## src/rtl/toffli_op_sequencer.sv

```systemverilog
// Logic ALU built around one external Toffoli gate array (R = C ^ (A & B)).
// The sequencer only steers constants, latched operands and captured temporaries
// onto the gate inputs; every bit of computation happens inside the gate.
module toffli_op_sequencer #(
   parameter int unsigned W       = 32,
   parameter int unsigned TOF_LAT = 1
) (
   input  logic         clk,
   input  logic         rst,
   input  logic         req_valid,
   output logic         req_ready,
   input  logic [2:0]   req_op,
   input  logic [W-1:0] req_a,
   input  logic [W-1:0] req_b,
   output logic         rsp_valid,
   input  logic         rsp_ready,
   output logic [W-1:0] rsp_data,
   output logic         rsp_err,
   output logic         busy,
   output logic [W-1:0] tof_a,
   output logic [W-1:0] tof_b,
   output logic [W-1:0] tof_c,
   input  logic [W-1:0] tof_r
);

   typedef enum logic [1:0] {StIdle, StLoad, StWait, StResp} state_e;

   localparam logic [2:0] OpAnd  = 3'd0;
   localparam logic [2:0] OpNand = 3'd1;
   localparam logic [2:0] OpXor  = 3'd2;
   localparam logic [2:0] OpXnor = 3'd3;
   localparam logic [2:0] OpNot  = 3'd4;
   localparam logic [2:0] OpOr   = 3'd5;
   localparam logic [2:0] OpNor  = 3'd6;
   localparam logic [2:0] OpRsvd = 3'd7;

   state_e       state;
   logic [2:0]   op_q;
   logic [W-1:0] a_q;
   logic [W-1:0] b_q;
   logic [W-1:0] t0;
   logic [W-1:0] t1;
   logic [1:0]   pass_q;   // zero-based pass index (k-1)
   logic [2:0]   cnt;

   logic [W-1:0] nxt_a;
   logic [W-1:0] nxt_b;
   logic [W-1:0] nxt_c;
   logic [1:0]   last_pass;

   assign req_ready = (state == StIdle);

   // Gate input triple for the current pass, and index of the final pass.
   always_comb begin
      nxt_a     = '1;
      nxt_b     = '1;
      nxt_c     = '1;
      last_pass = 2'd0;
      case (op_q)
         OpAnd: begin
            nxt_a = a_q;
            nxt_b = b_q;
            nxt_c = '0;
         end
         OpNand: begin
            nxt_a = a_q;
            nxt_b = b_q;
         end
         OpXor: begin
            nxt_b = a_q;
            nxt_c = b_q;
         end
         OpXnor: begin
            last_pass = 2'd1;
            if (pass_q == 2'd0) begin
               nxt_b = a_q;
               nxt_c = b_q;
            end else begin
               nxt_c = t0;
            end
         end
         OpNot: begin
            nxt_c = a_q;
         end
         OpOr, OpNor: begin
            // ~a -> t0, ~b -> t1, then t0 & t1 inverted gives a | b
            last_pass = (op_q == OpNor) ? 2'd3 : 2'd2;
            case (pass_q)
               2'd0: nxt_c = a_q;
               2'd1: nxt_c = b_q;
               2'd2: begin
                  nxt_a = t0;
                  nxt_b = t1;
               end
               default: nxt_c = t0;
            endcase
         end
         default: ;
      endcase
   end

   // Control FSM and all registered outputs.
   always_ff @(posedge clk) begin
      if (rst) begin
         state     <= StIdle;
         op_q      <= '0;
         a_q       <= '0;
         b_q       <= '0;
         t0        <= '0;
         t1        <= '0;
         pass_q    <= '0;
         cnt       <= '0;
         tof_a     <= '0;
         tof_b     <= '0;
         tof_c     <= '0;
         rsp_data  <= '0;
         rsp_valid <= 1'b0;
         rsp_err   <= 1'b0;
         busy      <= 1'b0;
      end else begin
         case (state)
            StIdle: begin
               if (req_valid) begin
                  op_q   <= req_op;
                  a_q    <= req_a;
                  b_q    <= req_b;
                  pass_q <= 2'd0;
                  busy   <= 1'b1;
                  state  <= StLoad;
               end
            end
            StLoad: begin
               if (op_q == OpRsvd) begin
                  // Reserved op never touches the gate.
                  rsp_data  <= '0;
                  rsp_err   <= 1'b1;
                  rsp_valid <= 1'b1;
                  state     <= StResp;
               end else begin
                  tof_a <= nxt_a;
                  tof_b <= nxt_b;
                  tof_c <= nxt_c;
                  cnt   <= 3'(TOF_LAT);
                  state <= StWait;
               end
            end
            StWait: begin
               if (cnt != 3'd0) begin
                  cnt <= cnt - 3'd1;
               end else if (pass_q == last_pass) begin
                  rsp_data  <= tof_r;
                  rsp_err   <= 1'b0;
                  rsp_valid <= 1'b1;
                  state     <= StResp;
               end else begin
                  if (pass_q == 2'd1) begin
                     t1 <= tof_r;
                  end else begin
                     t0 <= tof_r;
                  end
                  pass_q <= pass_q + 2'd1;
                  state  <= StLoad;
               end
            end
            StResp: begin
               if (rsp_ready) begin
                  rsp_valid <= 1'b0;
                  busy      <= 1'b0;
                  state     <= StIdle;
               end
            end
            default: state <= StIdle;
         endcase
      end
   end

endmodule

```

## config.mk

```make
export PLATFORM = ihp-sg13g2
export DESIGN_NAME = toffli_op_sequencer
export DESIGN_NICKNAME = d
export VERILOG_FILES = /design/src/rtl/toffli_op_sequencer.sv
export SDC_FILE = /design/constraint.sdc
export NUM_CORES = 1
export LEC_CHECK = 0
export ABC_AREA = 1
export BUFFER_PORTS_ARGS = -buffer_cell sg13g2_buf_2
export CAP_MARGIN = 10
export CORE_ASPECT_RATIO = 0.5
export CORE_MARGIN = 25
export CORE_UTILIZATION = 50
export CTS_CLUSTER_DIAMETER = 80
export DETAILED_ROUTE_END_ITERATION = 8
export GPL_ROUTABILITY_DRIVEN = 1
export PLACE_DENSITY = 0.84
export SLEW_MARGIN = 40
export SYNTH_ARGS = -nofsm -noshare
export SYNTH_HDL_FRONTEND = slang
export SYNTH_SLANG_ARGS = --single-unit
```

## constraint.sdc

```tcl
create_clock -name clk -period 1.4 [get_ports clk]
set_input_delay 0.28 -clock clk [delete_from_list [all_inputs] [get_ports clk]]
set_output_delay 0.28 -clock clk [all_outputs]
set_load 0.01 [all_outputs]
```

==> run summary, run 1 <==
die area - 75690 um^2
Hold WS - 203.8 ps
P_sw - 5.553 mW
main flop type after synthesis - dfrbpq_1
# clock sinks - 269
Routed WL - 68.93 mm
most common cell in the netlist - nor2_1
Synth area leaders - dfrbpq_1, nor2_1, o21ai_1
sequential fraction of the synthesis area - 0.5317
CTS buffer count - 43
vias in the first global route - 13144
Clock Power Share - 0.315
worst-margin pin slew - 240.3 ps
area leader, netlist - dfrbpq_1
Commonest cells post-synth - nor2_1, dfrbpq_1, nand2_1, o21ai_1, a21oi_1
reg2reg path depth - 13
first-pass iteration count of the detailed router - 5
total chip power - 24.15 mW
DRT iter0 DRCs - 1283
Antenna diodes - 0
gr ovfl total - 0
initial antenna violation count - 0
CP Class - flip-flop to flip-flop
H-tree level count - 3
largest net degree at the start of global routing - 9
Rows - 41
share of post-route cells with drive strength above 1 - 0.1973
Routed WL per cell - 28.88 um
fin crit share - 1.005
endpoints failing setup - 1
Final ANT Viol Nets - 0
Die Height - 207.4 um
die width - 364.9 um
Core Area - 48730 um^2
Buffers on Ports - 234
CTS tree - done
first-pass GRT wire length - 96.65 mm
setup ws final - -7.165 ps
Slew Limit Fails - 0
Logic pwr share - 0.179
Well Taps - 0
cell area after layout - 32770 um^2
clock tree buffer depth - 3
Setup TNS - -7.165 ps
Reg clk slew, reported paths - 30 ps
Max Cap Viol - 0
HP Class - input port to flip-flop
CP endpoint kind - flip-flop
critical path required time - 1540 ps
max frequency - 0.7106 GHz
Worst Path Max Fanout - 8
status - finished, violations left
switching share of power - 0.2299
relative slew slack - 0.9042
Syn-to-layout area delta - 32.22%
maximum VDD drop - 0.009924 V
Post-Syn Instances - 1699
Initial Utilization - 0.5087
RSZ-0062 raised after global routing - yes
critical path startpoint category - flip-flop
Total GRT Usage - 0.1108
worst-skew pair later-pin latency - 270 ps
Mapped Avg Cell Area - 14.59 um^2
Hold Buf Count CTS - 0
routability congestion estimate - 0.5036
Clock Root Buffer - buf_16
drc violations - 0
area of placed instances - 29830 um^2
fill cell count - 2231
Vias - 13954
leakage power - 1243 nW
Yosys Warn Count - 1
I/O pins - 235
post-layout net count - 2485
FF/Latch Area - 13190 um^2
Internal Power - 18.60 mW
worst endpoint data arrival time - 1550 ps
Layout Skew - 7.243 ps
Reg power frac - 0.506
Syn Std Cell Area - 24790 um^2
Seq cells post-synth - 269
failing checks - negative setup slack
placed wire-length estimate - 52.51 mm
final hold vios - 0
Yosys cell types - 25
Power Density - 736.9 nW/um^2
area of the multi-input gates - 9665 um^2
vias per cell - 5.846
crit path time final - 1407 ps
post-synth top area share - 0.5317
max-fanout violation count - 0
worst hold stages - 2
cell families (layout without fill, tap and decap cells):
kind of cell,Yosys count,after routing,synth area share
buffers and inverters,291,711,0.08821
and+or+nand+nor,709,709,0.2201
DFF,269,269,0.5317
other,1,269,0.0002928
AOI/OAI and AO/OA,429,429,0.1597
layout by cell type (no fill, tap or decap), drive strengths merged:
cell	n
o21ai	233
nand2b	2
inv	160
nor2	356
nand2	244
buf	551
a22oi	2
nor3	39
a21oi	193
nand4	3
a21o	1
and3	1
nor4	31
nand3	33
dfrbpq	269
tiehi	269
metrics by stage:
stage	std cells	utilization	setup slack (ps)
final	2387	0.6726	-7.165
after global routing	2387	0.6726	-88.88
after CTS	2362	0.6593	4.502
after detailed placement	2309	0.6123	-17.68
after global placement	2309	0.6123	38.49
after floorplan	1967	-	270.1
worst paths after layout:
kind,from,endpoint,slack [ps]
max reg2reg,op_q[2],tof_c[5],-7
max,op_q[2],tof_c[5],-7
min reg2reg,rsp_valid,rsp_valid,280
min,rst,busy,200
flip-flops by register name, summed over array words and instances (netlist names), 32 cells and up:
register	flops
t0	32
b_q	32
rsp_data	32
t1	32
tof_c	32
a_q	32
tof_a	32
tof_b	32
cell type report:
class | instances | area share
Timing Repair Buffer | 501 | 0.1470
Sequential cell | 269 | 0.4023
Clock buffer | 50 | 0.06854
Tie cell | 269 | 0.05957
Multi-Input combinational cell | 1138 | 0.2949
Inverter | 160 | 0.02757
layer usage:
layer / wire (um) / GRT usage / vias up
Metal5: 478 / 0.002115 / -
Metal4: 4980 / 0.003592 / 32
Metal3: 27810 / 0.1675 / 732
Metal2: 35660 / 0.2830 / 6381
Metal1: - / - / 6809
critical path: stages, from the launching register on:
cell	delay (ps)
dfrbpq_2	200
inv_4	50
nand3_1	150
buf_1	120
nor2_2	70
inv_2	40
nand2_2	60
o21ai_1	120
buf_8	130
buf_16	80
buf_8	80
nor2_2	50
nor3_2	40
nor2_1	70
power by group through the flow:
stage,sequential (mW),combinational [mW],clock (mW)
2_1_floorplan,12.3,2.15,0
4_1_cts,12.2,4.06,7.56
6_report,12.2,4.32,7.61
5_1_grt,12.3,4.72,7.84
3_5_place_dp,12.3,3.99,0
3_3_place_gp,12.2,3.90,0
repair_timing:
item                                   4_1_cts  5_1_grt
endpoints found under the hold margin        0        0
setup buffers                                3       27
gates resized for setup                      4       98
pin swaps                                    1       12
setup endpoints to repair                   38      164
No activity file was read; power rests on OpenSTA's default activity.
==> run 2, diff against run 1 <==
--- a/config.mk
+++ b/config.mk
@@ -5,7 +5,6 @@
 export SDC_FILE = /design/constraint.sdc
 export NUM_CORES = 1
 export LEC_CHECK = 0
-export ABC_AREA = 1
 export BUFFER_PORTS_ARGS = -buffer_cell sg13g2_buf_2
 export CAP_MARGIN = 10
 export CORE_ASPECT_RATIO = 0.5
@@ -14,7 +13,7 @@
 export CTS_CLUSTER_DIAMETER = 80
 export DETAILED_ROUTE_END_ITERATION = 8
 export GPL_ROUTABILITY_DRIVEN = 1
-export PLACE_DENSITY = 0.84
+export PLACE_DENSITY = 0.85
 export SLEW_MARGIN = 40
 export SYNTH_ARGS = -nofsm -noshare
 export SYNTH_HDL_FRONTEND = slang
==> run 2 against run 1 <==
The flow still finishes with violations (negative setup slack); register-to-register slack worse by 40 ps; critical path depth down 4; non-clock buffer count up 12; sequential power down 8%; largest power group unchanged; global-route usage about the same; flip-flop and latch count unchanged; fmax down 2.4%; sequential share of layout area up 0.53 points; utilization up 1.7 points; design area down 1.3%; area after synthesis down 2.7%.
==> run summary, run 2 <==
status - finished, violations left
failing checks - negative setup slack
worst endpoint data arrival time - 1560 ps (about the same)
Die Height - 205.3 um (-1.0%)
Initial Utilization - 0.5146 (+0.005856)
Layout Skew - 6.243 ps (-1.000 ps)
Commonest cells post-synth - nand2_1, dfrbpq_1, a21oi_1, o21ai_1, nor2_1
Metal3 usage - 0.1651 (-0.002337)
DRT iter0 DRCs - 1118 (-13%)
Antenna diodes - 0 (unchanged)
Slew Limit Fails - 0 (unchanged)
Syn-to-layout area delta - 34.07%
Routed WL - 67.77 mm (-1.7%)
endpoints failing setup - 15 (+14)
leading cell type in the layout, fill and taps excluded - nand2_1
Metal2 Track Usage GR - 0.2859 (+0.002950)
worst-margin pin slew - 250.6 ps (+10.39 ps)
Metal2 wire length - 35.51 mm (-0.44%)
Final ANT Viol Nets - 0 (unchanged)
Metal4 Track Usage GR - 0.006893 (+0.003301)
largest net degree at the start of global routing - 9 (unchanged)
vias in the first global route - 12715 (-3.3%)
worst-skew pair later-pin latency - 260 ps (about the same)
highest-count cells in the layout ignoring fill and taps - nand2_1, buf_2, tiehi, dfrbpq_1, a21oi_1
share of post-route cells with drive strength above 1 - 0.2062 (+0.008848)
FF/Latch Area - 13190 um^2 (unchanged)
pre-CTS setup slack - -59.01 ps (-41.33 ps)
final hold vios - 0 (unchanged)
Cells after DPL - 2097 (-9.2%)
critical path startpoint category - flip-flop
die width - 360.6 um (-1.2%)
Clock Root Buffer - buf_16
Routed Metal3 length - 26.77 mm (-3.7%)
Yosys Warn Count - 1 (unchanged)
clock tree buffer depth - 3 (unchanged)
GR peak layer - Metal2
Routed WL per cell - 31.19 um (+8.0%)
Worst Path Max Fanout - 7 (-1)
routability congestion estimate - 0.5057 (+0.42%)
Max Cap Viol - 0 (unchanged)
post-synth top area share - 0.5463 (+0.01462)
initial antenna violation count - 0 (unchanged)
CTS tree - done
max frequency - 0.6933 GHz (-2.4%)
fin util - 0.6899 (+0.01729)
crit path time final - 1442 ps (+35.12 ps)
Reg clk slew, reported paths - 20 ps (about the same)
Post-Syn Instances - 1483 (-13%)
Buffers on Ports - 234 (unchanged)
Setup TNS - -214.5 ps (-207.4 ps)
HP Class - input port to flip-flop
sequential fraction of the synthesis area - 0.5463 (+0.01462)
RSZ-0062 raised after global routing - yes
H-tree level count - 3 (unchanged)
die area - 74050 um^2 (-2.2%)
Hold Buf Count CTS - 0 (unchanged)
Finished Layout Cells - 2173 (-9.0%)
Rows - 40 (-2.4%)
placed wire-length estimate - 51.39 mm (-2.1%)
CP endpoint kind - flip-flop
post-layout net count - 2271 (-8.6%)
leakage power - 1167 nW (-6.1%)
critical path required time - 1520 ps (-20 ps)
drc violations - 0 (unchanged)
fill cell count - 2051 (-8.1%)
relative slew slack - 0.9000 (-0.004143)
maximum VDD drop - 0.03867 V (+290%)
gr ovfl total - 0 (unchanged)
setup ws final - -42.29 ps (-35.12 ps)
Well Taps - 0 (unchanged)
Power Density - 643.1 nW/um^2 (-13%)
Syn Std Cell Area - 24120 um^2 (-2.7%)
CP Class - flip-flop to flip-flop
area of the multi-input gates - 9687 um^2 (+0.23%)
area leader, netlist - dfrbpq_1
DR WL Metal4 - 5.286 mm (+6.1%)
Synth area leaders - dfrbpq_1, nand2_1, a21oi_1
Mapped Avg Cell Area - 16.27 um^2 (+12%)
Core Area - 46880 um^2 (-3.8%)
I/O pins - 235 (unchanged)
Total GRT Usage - 0.1109 (+0.0001711)
total chip power - 20.80 mW (-14%)
# clock sinks - 269 (unchanged)
CTS buffer count - 43 (unchanged)
first-pass iteration count of the detailed router - 5 (unchanged)
most common cell in the netlist - nand2_1
Seq cells post-synth - 269 (unchanged)
main flop type after synthesis - dfrbpq_1
max-fanout violation count - 0 (unchanged)
fin crit share - 1.030 (+0.02509)
first-pass GRT wire length - 96.19 mm (-0.47%)
Vias - 13292 (-4.7%)
vias per cell - 6.117 (+4.6%)
Yosys cell types - 34 (+36%)
==> run 2: cell types whose count changed after synthesis, moves of 28 or more <==
cell and delta:
nor3_1 -33, mux2_1 +33, inv_1 -145, nor2_1 -259, a221oi_1 +37, a21oi_1 +35, o21ai_1 -41, nand2_1 +77
nand2b_1 +67, nor2b_1 +28, a22oi_1 +32, nor4_1 -29
==> run 2: layout make-up <==
cell class              instances  area share
multi-input cells            1064      0.2995
inverters                       8    0.001346
repair buffers                513      0.1617
clock buffers                  50     0.06945
tie cells                     269     0.06036
flip-flops and latches        269      0.4077
==> run 2: logic make-up after synthesis <==
kind of cell / count (synthesis) / synth area share
simple gates: 547 / 0.1774
other cells: 1 / 0.0003009
buf+inv: 149 / 0.05754
flops: 269 / 0.5463
compound gates: 482 / 0.1924
xor+xnor: 2 / 0.001203
mux: 33 / 0.02482
==> run 2: layer usage <==
metal | part of all wire | vias to the layer above
Metal5 | 0.0030 | -
Metal1 | - | 6396
Metal2 | 0.52 | 6098
Metal4 | 0.078 | 27
Metal3 | 0.40 | 771
==> run 2: path summary, 6_finish.rpt <==
check	startpoint	endpoint	slack, ps	depth (start not counted)
min	req_a[18]	a_q[18]	190	3
min reg2reg	rsp_data[22]	rsp_data[22]	290	2
max reg2reg	pass_q[1]	rsp_data[28]	-40	9
max	pass_q[1]	rsp_data[28]	-40	9
==> run 2: stage by stage <==
stage,hold WS (ps),cell area [um^2]
floorplan,275.5,26070
global placement,280.2,29330
detailed placement,285.9,29330
CTS,147.7,31660
global route,147.3,32340
finish,190.1,32340
==> run 2: timing repair <==
action	CTS	global route
setup endpoints to repair	53	152
cloned	0	0
resized for setup	11	90
setup buffers	7	19
pin swaps	5	22
==> run 2: where the power goes <==
group          total (mW)  internal [mW]  switching [mW]
registers            11.2           11.0           0.219
clock network        7.59           5.14            2.45
logic                1.99          0.785            1.20
==> run 2: worst max-delay path, cell delays in order (launching register included) <==
cell and delay [ps]:
dfrbpq_1 200, buf_2 130, or2_1 120, or2_1 140, a21o_1 170, nand3_1 120
buf_4 130, buf_4 100, buf_4 90, o21ai_1 110
